**src/rtl/conv1x1_layer_sequencer.sv**
```systemverilog
// ---------------------------------------------------------------------------
// conv1x1_layer_sequencer
//
// Layer-level sequencer for the 1x1 convolution engine. It latches one
// layer's configuration, splits the output channels into weight tiles, and
// for every tile runs a weight-load handshake (Load_Start /
// Load_Weight_Complete) followed by a compute handshake (Start /
// Compute_Complete). The weight base address advances by the latched tile
// size after each tile. A watchdog aborts the layer if either handshake
// hangs.
//
// Ports:
//   clk, rst                     clock and synchronous active-high reset
//   layer_start                  one-cycle layer request, honoured only in IDLE
//   cfg_tile_num                 weight tiles per layer (0 means 1)
//   cfg_tile_words               weight words per tile
//   cfg_row_num                  rows per channel after padding
//   cfg_ch_in_times              input-channel compute iterations
//   cfg_ch_out_times             output-channel iterations per tile
//   Load_Start                   weight-load request (high while in LOAD)
//   Load_Weight_Complete         weight loader done pulse
//   Start                        compute start (high while in START)
//   Compute_Complete             compute controller done pulse
//   ROW_NUM_CHANNEL_OUT_REG      latched cfg_row_num
//   COMPUTE_TIMES_CHANNEL_IN_REG latched cfg_ch_in_times
//   COMPUTE_TIMES_CHANNEL_OUT_REG latched cfg_ch_out_times
//   weight_base_addr             base address of the current tile
//   tile_index                   current tile number
//   busy                         high in every state except IDLE
//   layer_done                   one-cycle completion pulse
//   err_timeout                  sticky watchdog error, cleared by next layer
// ---------------------------------------------------------------------------
module conv1x1_layer_sequencer #(
    parameter int WIDTH_FEATURE_SIZE = 11,
    parameter int WIDTH_TILE_NUM     = 8,
    parameter int WIDTH_WEIGHT_ADDR  = 16,
    parameter int WATCHDOG_WIDTH     = 20
) (
    input  logic                          clk,
    input  logic                          rst,
    input  logic                          layer_start,
    input  logic [WIDTH_TILE_NUM-1:0]     cfg_tile_num,
    input  logic [WIDTH_WEIGHT_ADDR-1:0]  cfg_tile_words,
    input  logic [WIDTH_FEATURE_SIZE-1:0] cfg_row_num,
    input  logic [WIDTH_FEATURE_SIZE-1:0] cfg_ch_in_times,
    input  logic [WIDTH_FEATURE_SIZE-1:0] cfg_ch_out_times,
    output logic                          Load_Start,
    input  logic                          Load_Weight_Complete,
    output logic                          Start,
    input  logic                          Compute_Complete,
    output logic [WIDTH_FEATURE_SIZE-1:0] ROW_NUM_CHANNEL_OUT_REG,
    output logic [WIDTH_FEATURE_SIZE-1:0] COMPUTE_TIMES_CHANNEL_IN_REG,
    output logic [WIDTH_FEATURE_SIZE-1:0] COMPUTE_TIMES_CHANNEL_OUT_REG,
    output logic [WIDTH_WEIGHT_ADDR-1:0]  weight_base_addr,
    output logic [WIDTH_TILE_NUM-1:0]     tile_index,
    output logic                          busy,
    output logic                          layer_done,
    output logic                          err_timeout
);

    typedef enum logic [2:0] {
        S_IDLE,
        S_LOAD,
        S_WAIT_LOAD,
        S_START,
        S_WAIT_COMP,
        S_DONE
    } state_t;

    localparam logic [WIDTH_TILE_NUM-1:0] TILE_ONE =
        {{(WIDTH_TILE_NUM-1){1'b0}}, 1'b1};
    localparam logic [WATCHDOG_WIDTH-1:0] WDG_ONE =
        {{(WATCHDOG_WIDTH-1){1'b0}}, 1'b1};
    // The watchdog fires on the cycle whose increment would make the counter
    // all-ones, so a hung handshake is abandoned after 2^W-1 wait cycles.
    localparam logic [WATCHDOG_WIDTH-1:0] WDG_LAST =
        {{(WATCHDOG_WIDTH-1){1'b1}}, 1'b0};

    state_t                        state_q, state_d;
    logic [WIDTH_TILE_NUM-1:0]     tileCount_q, tileCount_d;
    logic [WIDTH_TILE_NUM-1:0]     tileIndex_q, tileIndex_d;
    logic [WIDTH_WEIGHT_ADDR-1:0]  tileWords_q, tileWords_d;
    logic [WIDTH_WEIGHT_ADDR-1:0]  weightAddr_q, weightAddr_d;
    logic [WIDTH_FEATURE_SIZE-1:0] rowNum_q, rowNum_d;
    logic [WIDTH_FEATURE_SIZE-1:0] chInTimes_q, chInTimes_d;
    logic [WIDTH_FEATURE_SIZE-1:0] chOutTimes_q, chOutTimes_d;
    logic [WATCHDOG_WIDTH-1:0]     watchdog_q, watchdog_d;
    logic                          errTimeout_q, errTimeout_d;
    logic                          lastTile;
    logic                          wdgExpire;

    assign lastTile  = ((tileIndex_q + TILE_ONE) == tileCount_q);
    assign wdgExpire = (watchdog_q == WDG_LAST);

    // State and datapath registers; reset returns everything to the idle
    // values without emitting any pulse.
    always_ff @(posedge clk) begin
        if (rst) begin
            state_q      <= S_IDLE;
            tileCount_q  <= '0;
            tileIndex_q  <= '0;
            tileWords_q  <= '0;
            weightAddr_q <= '0;
            rowNum_q     <= '0;
            chInTimes_q  <= '0;
            chOutTimes_q <= '0;
            watchdog_q   <= '0;
            errTimeout_q <= 1'b0;
        end else begin
            state_q      <= state_d;
            tileCount_q  <= tileCount_d;
            tileIndex_q  <= tileIndex_d;
            tileWords_q  <= tileWords_d;
            weightAddr_q <= weightAddr_d;
            rowNum_q     <= rowNum_d;
            chInTimes_q  <= chInTimes_d;
            chOutTimes_q <= chOutTimes_d;
            watchdog_q   <= watchdog_d;
            errTimeout_q <= errTimeout_d;
        end
    end

    // Next-state logic. The watchdog only counts in the two wait states and
    // is zero on every other cycle, which clears it on entry to a wait state.
    // A completion is checked before the watchdog so it wins a tie.
    always_comb begin
        state_d      = state_q;
        tileCount_d  = tileCount_q;
        tileIndex_d  = tileIndex_q;
        tileWords_d  = tileWords_q;
        weightAddr_d = weightAddr_q;
        rowNum_d     = rowNum_q;
        chInTimes_d  = chInTimes_q;
        chOutTimes_d = chOutTimes_q;
        watchdog_d   = '0;
        errTimeout_d = errTimeout_q;

        case (state_q)
            S_IDLE: begin
                if (layer_start) begin
                    tileCount_d  = (cfg_tile_num == '0) ? TILE_ONE : cfg_tile_num;
                    tileWords_d  = cfg_tile_words;
                    rowNum_d     = cfg_row_num;
                    chInTimes_d  = cfg_ch_in_times;
                    chOutTimes_d = cfg_ch_out_times;
                    tileIndex_d  = '0;
                    weightAddr_d = '0;
                    errTimeout_d = 1'b0;
                    state_d      = S_LOAD;
                end
            end
            S_LOAD: begin
                state_d = S_WAIT_LOAD;
            end
            S_WAIT_LOAD: begin
                watchdog_d = watchdog_q + WDG_ONE;
                if (Load_Weight_Complete) begin
                    state_d = S_START;
                end else if (wdgExpire) begin
                    errTimeout_d = 1'b1;
                    state_d      = S_IDLE;
                end
            end
            S_START: begin
                state_d = S_WAIT_COMP;
            end
            S_WAIT_COMP: begin
                watchdog_d = watchdog_q + WDG_ONE;
                if (Compute_Complete) begin
                    if (lastTile) begin
                        state_d = S_DONE;
                    end else begin
                        // Address wraps naturally at the register width.
                        tileIndex_d  = tileIndex_q + TILE_ONE;
                        weightAddr_d = weightAddr_q + tileWords_q;
                        state_d      = S_LOAD;
                    end
                end else if (wdgExpire) begin
                    errTimeout_d = 1'b1;
                    state_d      = S_IDLE;
                end
            end
            S_DONE: begin
                state_d = S_IDLE;
            end
            default: begin
                state_d = S_IDLE;
            end
        endcase
    end

    assign Load_Start = (state_q == S_LOAD);
    assign Start      = (state_q == S_START);
    assign busy       = (state_q != S_IDLE);
    assign layer_done = (state_q == S_DONE);

    assign err_timeout                   = errTimeout_q;
    assign tile_index                    = tileIndex_q;
    assign weight_base_addr              = weightAddr_q;
    assign ROW_NUM_CHANNEL_OUT_REG       = rowNum_q;
    assign COMPUTE_TIMES_CHANNEL_IN_REG  = chInTimes_q;
    assign COMPUTE_TIMES_CHANNEL_OUT_REG = chOutTimes_q;

endmodule

```
**config.mk**
```make
export PLATFORM = asap7
export DESIGN_NAME = conv1x1_layer_sequencer
export DESIGN_NICKNAME = d
export VERILOG_FILES = /design/src/rtl/conv1x1_layer_sequencer.sv
export SDC_FILE = /design/constraint.sdc
export NUM_CORES = 1
export LEC_CHECK = 0
export BUFFER_PORTS_ARGS = -buffer_cell BUFx2_ASAP7_75t_R
export CAP_MARGIN = 20
export CORE_UTILIZATION = 27
export CORNER = BC
export CTS_CLUSTER_SIZE = 28
export DETAILED_ROUTE_END_ITERATION = 16
export GPL_TIMING_DRIVEN = 0
export SKIP_CTS_REPAIR_TIMING = 1
export SLEW_MARGIN = 0
export SYNTH_ARGS = -nofsm -noshare
export SYNTH_HDL_FRONTEND = slang
export SYNTH_SLANG_ARGS = --single-unit
```
**constraint.sdc**
```tcl
# times in ps, capacitances in fF
create_clock -name clk -period 250 [get_ports clk]
set_input_delay 37.5 -clock clk [delete_from_list [all_inputs] [get_ports clk]]
set_output_delay 37.5 -clock clk [all_outputs]
set_load 2 [all_outputs]
```
# Word-level counts from Yosys, hierarchy flattened
# Cells that the tools add are included.
[word_totals]
register_bits = 105
input_bits = 62
word_cells = 56
out_inout_bits = 62
[classes]
n_reduce_logical = 10
n_eq_ne = 12
bitwise_logic = 1
mux = 20
n_addsub = 3
[ops]
columns = ["op", "count"]
rows = [
  ["$mux 16", 3],
  ["$mux 8", 4],
  ["$pmux 16 s2", 1],
  ["$add 20x1->20 const B", 1],
  ["$eq 20x20->1 const B", 1],
  ["$add 16x16->16", 1],
  ["$pmux 8 s2", 1],
  ["$mux 3", 5],
  ["$pmux 3 s5", 1],
  ["$ne 2x2->1 const B", 5],
  ["$add 8x1->8 const B", 1],
  ["$eq 8x8->1", 1],
  ["$logic_not 8->1", 1],
  ["$reduce_and 4->1", 2],
  ["$eq 3x2->1 const B", 2],
  ["$eq 3x3->1 const B", 2],
  ["$reduce_bool 3->1", 2],
  ["$mux 1", 4],
  ["$reduce_or 2->1", 2],
  ["$eq 3x1->1 const B", 1],
  ["$logic_not 3->1", 1],
  ["$pmux 1 s3", 1],
  ["$reduce_and 2->1", 1],
  ["$reduce_bool 2->1", 1],
  ["$not 1->1", 1],
]

# Longest topological paths before layout
# Gate-level depths: netlist of run 1.
[depth]
ltp_word = 5
mapped_depth = 10
ltp_nobuf = 9

# Worst setup path after synthesis of run 1
# No wires, ideal clock.
[synth_timing]
path_type = "register -> register"
from = "reg tileIndex_q[3] (netlist: tile_index[3])"
to = "reg weightAddr_q[12] (netlist: weight_base_addr[12])"
n_path_buf = 2
stages_incl_launch_ff = 10
arrival_time_ps = 253.5
path_slack_ps = -18.6
setup_time_ps = 15.1
path_cell_list = "DFFHQNx1 -> OR5x1 -> BUFx3 -> OR3x2 -> OR3x1 -> AND4x1 -> AOI21x1 -> BUFx4f -> AND4x1 -> OA21x2"
[synth_between]
elab_chain_len = 4
[synth_lines]
columns = ["element", "line_no", "source"]
rows = [
  ["from (decl)", "81", "logic [WIDTH_TILE_NUM-1:0] tileIndex_q, tileIndex_d;"],
  ["from (signal assigned)", "112", "tileIndex_q <= tileIndex_d;"],
  ["$add 8x1->8", "92", "assign lastTile = ((tileIndex_q + TILE_ONE) == tileCount_q);"],
  ["$eq 8x8->1", "92", ""],
  ["$ne 2x2->1 (no source line)", "--", ""],
  ["$reduce_and 4->1 (no source line)", "--", ""],
  ["to (signal assigned)", "114", "weightAddr_q <= weightAddr_d;"],
  ["to (decl)", "83", "logic [WIDTH_WEIGHT_ADDR-1:0] weightAddr_q, weightAddr_d;"],
]
# Every way passes these cells.
# A chain may end at the register's enable or synchronous reset.

# Final worst setup path of run 1
[layout_timing]
from = "reg tileIndex_q[0] (netlist: tile_index[0])"
to = "reg weightAddr_q[12] (netlist: weight_base_addr[12])"
# The elaborated chain is that of the path after synthesis.

==> out/metrics.cfg, run 1 <==
[min_path]
hold_path.class=in -> reg
whs_path_depth=2

[detailed_routing]
firstDrtPassIters=4
viasPerCell=6.78
wire_per_inst_um=2.15
drt_iter0_markers=171
route.detailed.drc=0
drt-total-wl_mm=2.14
via_count=6762
ant_nets=0

[global_routing]
first_global_vias=6107
use_m2_pct=14.9
busiest_layer=M2
grt_usage_pct=6.43
grt_first_pass_wirelength_mm=3.25
grt_max_degree=18
grtUsagem4_pct=3.17
grt_use_m3_pct=11.9
overflow=0

[finish]
area_growth_pct=21.1
design_area_sq_um=106
antenna_cells=0
multi_input_area_sq_um=49.9
fin_util_pct=33.1
drive_gt1_share_pct=52.3
fill_cells=1565
nNetsFinal=923
seq_area_sq_um=30.7

[pwr]
switching_power_uw=445
p_per_area_nw_per_um2=14000
clkPwrFrac_pct=27.2
ir_drop_uv=4320
swShare_pct=30.0
combPwrFrac_pct=24.7
intPower_mw=1.04
p_leak_nw=72.4
seq_power_share_pct=48.1

[worst_setup_path]
critPathArrivalTime_ps=312
path_class=reg -> reg
start_kind=flop
path_max_fanout=7
worstRegToRegCells=11
cp-end-kind=flop
required_ps=294

[yosys]
avgSynthCellArea_sq_um=0.126
synth_xor_area_share_pct=5.87
ys_seq_area_share_pct=35.0
synthTopCellsByCount=DFFHQNx1, INVx1, OA211x2, OR2x2, NAND2x1
synth-simple-area-share_pct=28.2
yosys-top-cells-area=DFFHQNx1, OA211x2, OR2x2
synth_compound_area_share_pct=21.3
yosysWarnings=1
postSynth.asyncResetShare_pct=0
syn_nets=757
yosysMostFrequentCell=DFFHQNx1
synthAdderAreaFrac_pct=1.28
synth_cell_types=38
synth-seq-cells=105
synth_comb_area_leader=simple AND/OR/NAND/NOR gates
ys.flop_type=DFFHQNx1
synth_top_area_share_pct=35.0
syn_inst=694
yosysTopAreaCell=DFFHQNx1
synth_area_sq_um=87.4

[floorplan]
rows=66
start_util_pct=27.4
die_area_sq_um=400
core_area_sq_um=319
io_pins=124
die_w_um=20.0
dieHeight_um=20.0

[sta]
slew_headroom_pct=83.7
clock_skew_ps=4.29
fin_crit_ps=269
timing.fmax_ghz=3.72
min_period_over_period_pct=107
report.final.setup_viol=23
rsz0062_at_grt=true
fin_ws_ps=-18.7
worst_slew_pin_slew_ps=52.0
finalMaxSlewViolations=0
timing.final.hold_violations=0

[placed_design]
placed_area_sq_um=100
dp_hpwl_mm=1.61
portBuffers=122
pre_cts_ws_ps=-37.0
routabilityCongestion=0.543

[run_status]
status=finished, violations left
violations=setup timing

[clock_tree]
root_buffer=BUFx4
clock_path_buffers=2
clk_pin_slew_ps=25
cts_buffers=9
ctsHtreeMaxLevel=3
clock-sinks=105
clk_latency_ps=52
cts_tree=built

[run]
drv_cap=0

## cell usage in the layout (no fill, tap or decap), types with 19 or more instances in the layout
master    instances
AND2x2           19
OA21x2           23
OA211x2          66
NAND2x1          52
AND3x1           36
BUFx3            27
OR2x2            64
OR3x1            24
DFFHQNx1        102
BUFx2           169
INVx1            82
## area by class of cell
class | instances | area share [%]
Timing Repair Buffer | 155 | 11.1
Sequential cell | 105 | 29.0
Multi-Input combinational cell | 459 | 47.2
Inverter | 82 | 3.39
Tap cell | 132 | 3.64
Clock inverter | 4 | 0.565
Clock buffer | 12 | 1.42
Buffer | 48 | 3.73
## final timing paths
| path | startpoint | end | slack (ps) |
|---|---|---|---|
| hold / removal | cfg_tile_words[5] | tileWords_q[5] | 4 |
| setup reg to reg | tile_index[0] | weight_base_addr[12] | -19 |
| hold reg to reg | watchdog_q[8] | watchdog_q[8] | 46 |
| setup / recovery | tile_index[0] | weight_base_addr[12] | -19 |
## routing by layer
metal  vias up  wire [um]
M1        2711          -
M2        3648        912
M3         351        961
M4          52        221
M5           0         49
M6           0          0
M7           -          0
## kinds of logic after synthesis
logic type / Yosys count
AO/OA/AOI/OAI: 155
buffers and inverters: 130
adder cells (fa/ha/maj): 8
XOR/XNOR: 32
AND/OR/NAND/NOR: 264
flip-flops: 105
## state kept, by name (all words and copies together), names as in the netlist
register	cells
state_q	3
watchdog_q	20
tile_index	8
weight_base_addr	16
tileCount_q	8
err_timeout	1
COMPUTE_TIMES_CHANNEL_OUT_REG	11
tileWords_q	16
COMPUTE_TIMES_CHANNEL_IN_REG	11
ROW_NUM_CHANNEL_OUT_REG	11
## worst max-delay path: stages (launching register included)
cell and delay, ps:
DFFHQNx1 39, BUFx3 17, OR5x1 32, BUFx6f 17
OR3x2 28, OR3x1 23, AND4x1 16, AOI21x1 15
BUFx6f 17, BUFx6f 14, AND4x1 22, OA21x2 16
## power groups by stage
stage,sequential (mW),combinational [mW],clock (mW)
floorplan,0.736,0.268,0
global placement,0.739,0.351,0
detailed placement,0.739,0.352,0
CTS,0.714,0.353,0.410
global route,0.717,0.384,0.426
finish,0.714,0.366,0.404
## per-stage QoR
stage	hold slack [ps]	TNS [ps]	power (mW)	std cells
final	4.46	-318	1.48	997
after global routing	0.932	-457	1.53	997
after CTS	0.601	-714	1.48	964
after detailed placement	45.1	-737	1.09	948
after global placement	45.2	-746	1.09	948
after floorplan	43.9	-253	1.00	694
No activity file was read; power rests on OpenSTA's default activity.
==> run 2, diff against run 1 <==
- REMOVE_ABC_BUFFERS: not set -> 1
==> run 2 against run 1 <==
Critical path depth shrank 3. The flow still finishes with violations (setup timing). Non-clock buffer count shrank 44. Final area shrank 2.5%. First-iteration DRC count shrank 28%. Die area is the same. Utilization shrank 0.84 points. Count of clock-buffer cells in the layout shrank 3.
==> out/metrics.cfg, run 2 (same netlist as run 1, synthesis figures left out) <==
[sta]
finalMaxSlewViolations=0  ; unchanged
timing.fmax_ghz=3.57  ; -4.1%
clock_skew_ps=5.17  ; +0.875 ps
fin_ws_ps=-30.3  ; -11.6 ps
report.final.setup_viol=24  ; +4.3%
slew_headroom_pct=55.8  ; -28 points
worst_slew_pin_slew_ps=141  ; +89.4 ps
min_period_over_period_pct=112  ; +4.6 points
tns_ps=-544  ; -225 ps
timing.final.hold_violations=0  ; unchanged
fin_crit_ps=280  ; +11.6 ps
rsz0062_at_grt=true

[run_status]
violations=setup timing
status=finished, violations left

[pwr]
ir_drop_uv=2930  ; -32%
p_leak_nw=69.2  ; -4.4%
fin_total_pwr_mw=1.46  ; -1.7%
p_per_area_nw_per_um2=14100  ; +0.85%

[placed_design]
dp_hpwl_mm=1.36  ; -16%
placed_area_sq_um=97.8  ; -2.5%
portBuffers=123  ; +0.82%
routabilityCongestion=0.533  ; -1.8%

[worst_setup_path]
start_kind=flop
cpPeakStageDelay_ps=54  ; +15 ps
path_max_fanout=14  ; +7
critPathSlowestCell=OR5x2
critPathArrivalTime_ps=334  ; +21 ps
cp_cell_sequence=OR5x2, OR3x2, NAND3x1, AND4x2, AOI21x1, BUFx10, OA211x2, AO221x1
path_class=reg -> reg
required_ps=303  ; +10 ps
cp-end-kind=flop

[clock_tree]
cts_buffers=9  ; unchanged
clk_pin_slew_ps=27  ; +2 ps
clock-sinks=105  ; unchanged
clk_latency_ps=54  ; +2 ps
root_buffer=BUFx4
ctsHtreeMaxLevel=3  ; unchanged
clock_path_buffers=2  ; unchanged
cts_tree=built

[finish]
largest_register=watchdog_q
design_area_sq_um=103  ; -2.5%
antenna_cells=0  ; unchanged
largest_register_ffs=20  ; unchanged
fin_util_pct=32.3  ; -0.84 points
layout_common_cells=BUFx2, DFFHQNx1, INVx1
area_growth_pct=18.0
final_common_cell=BUFx2
fill_cells=1531  ; -2.2%
drive_gt1_share_pct=50.6  ; -1.6 points
nNetsFinal=880  ; -4.7%

[detailed_routing]
ant_nets=0  ; unchanged
drt_iter0_markers=123  ; -28%
drt-total-wl_mm=1.98  ; -7.7%
route.detailed.drc=0  ; unchanged
wire_per_inst_um=2.07  ; -3.6%
firstDrtPassIters=4  ; unchanged
viasPerCell=6.81  ; +0.37%
via_count=6494  ; -4.0%

[floorplan]
core_area_sq_um=319  ; unchanged
die_w_um=20.0  ; unchanged
dieHeight_um=20.0  ; unchanged
die_area_sq_um=400  ; unchanged
rows=66  ; unchanged
start_util_pct=27.4  ; unchanged
io_pins=124  ; unchanged

[global_routing]
grt_usage_pct=5.81  ; -0.63 points
grt_first_pass_wirelength_mm=2.99  ; -8.0%
grt_max_degree=47  ; +29
first_global_vias=5890  ; -3.6%
overflow=0  ; unchanged

[min_path]
hold_path.class=in -> reg

[run]
drv_cap=0  ; unchanged

-- run 2: cell types whose count changed in the layout (fill, tap and decap cells not counted), sizes merged --
| cell | before | now |
|---|---|---|
| AO21 | 18 | 19 |
| BUF | 215 | 168 |
| CKINVDC | 1 | 2 |
| INV | 85 | 87 |
-- run 2: final cells by class --
type,count,area [sq um],area share (%)
multi-input combinational,460,49.9,48.4
tap,132,3.85,3.73
timing repair buffer,159,12.9,12.6
sequential,105,30.7,29.8
clock buffer,9,0.919,0.891
inverter,82,3.60,3.49
clock inverter,7,1.22,1.19
-- run 2: where the power goes --
part	switching, mW	internal (mW)	total, mW
combinational	0.161	0.185	0.346
clock	0.269	0.117	0.386
sequential	0.0378	0.688	0.726
-- run 2: through the flow --
step                instances  hold slack, ps  setup WS (ps)
floorplan                 646            32.2           -119
global placement          901            43.5           -193
detailed placement        905            43.5           -126
CTS                       921           -1.71           -128
global route              954          0.0493          -36.4
finish                    954            3.61          -30.3
-- run 2: worst max-delay path: cells and delay by family, from the launching register on --
kind,cells,cell delay (ps)
AO/OA/AOI/OAI,3,67
buffers and inverters,1,22
flip-flops,1,51
AND/OR/NAND/NOR,4,136
-- run 2: worst paths after layout --
kind | slack [ps] | to | startpoint | cells past startpoint
max reg2reg | -30 | weight_base_addr[15] | tile_index[3] | 8
min reg2reg | 44 | err_timeout | err_timeout | 2
min | 4 | tileCount_q[2] | cfg_tile_num[2] | 2
max | -30 | weight_base_addr[15] | tile_index[3] | 8
-- run 2: metal layers --
layer	part of all wire, %	wire, um	global-route usage [%]
M6	0	0	0
M4	8.2	163	2.54
M5	3.3	66	1.78
M2	45	887	14.0
M7	0	0	0
M3	43	860	10.2
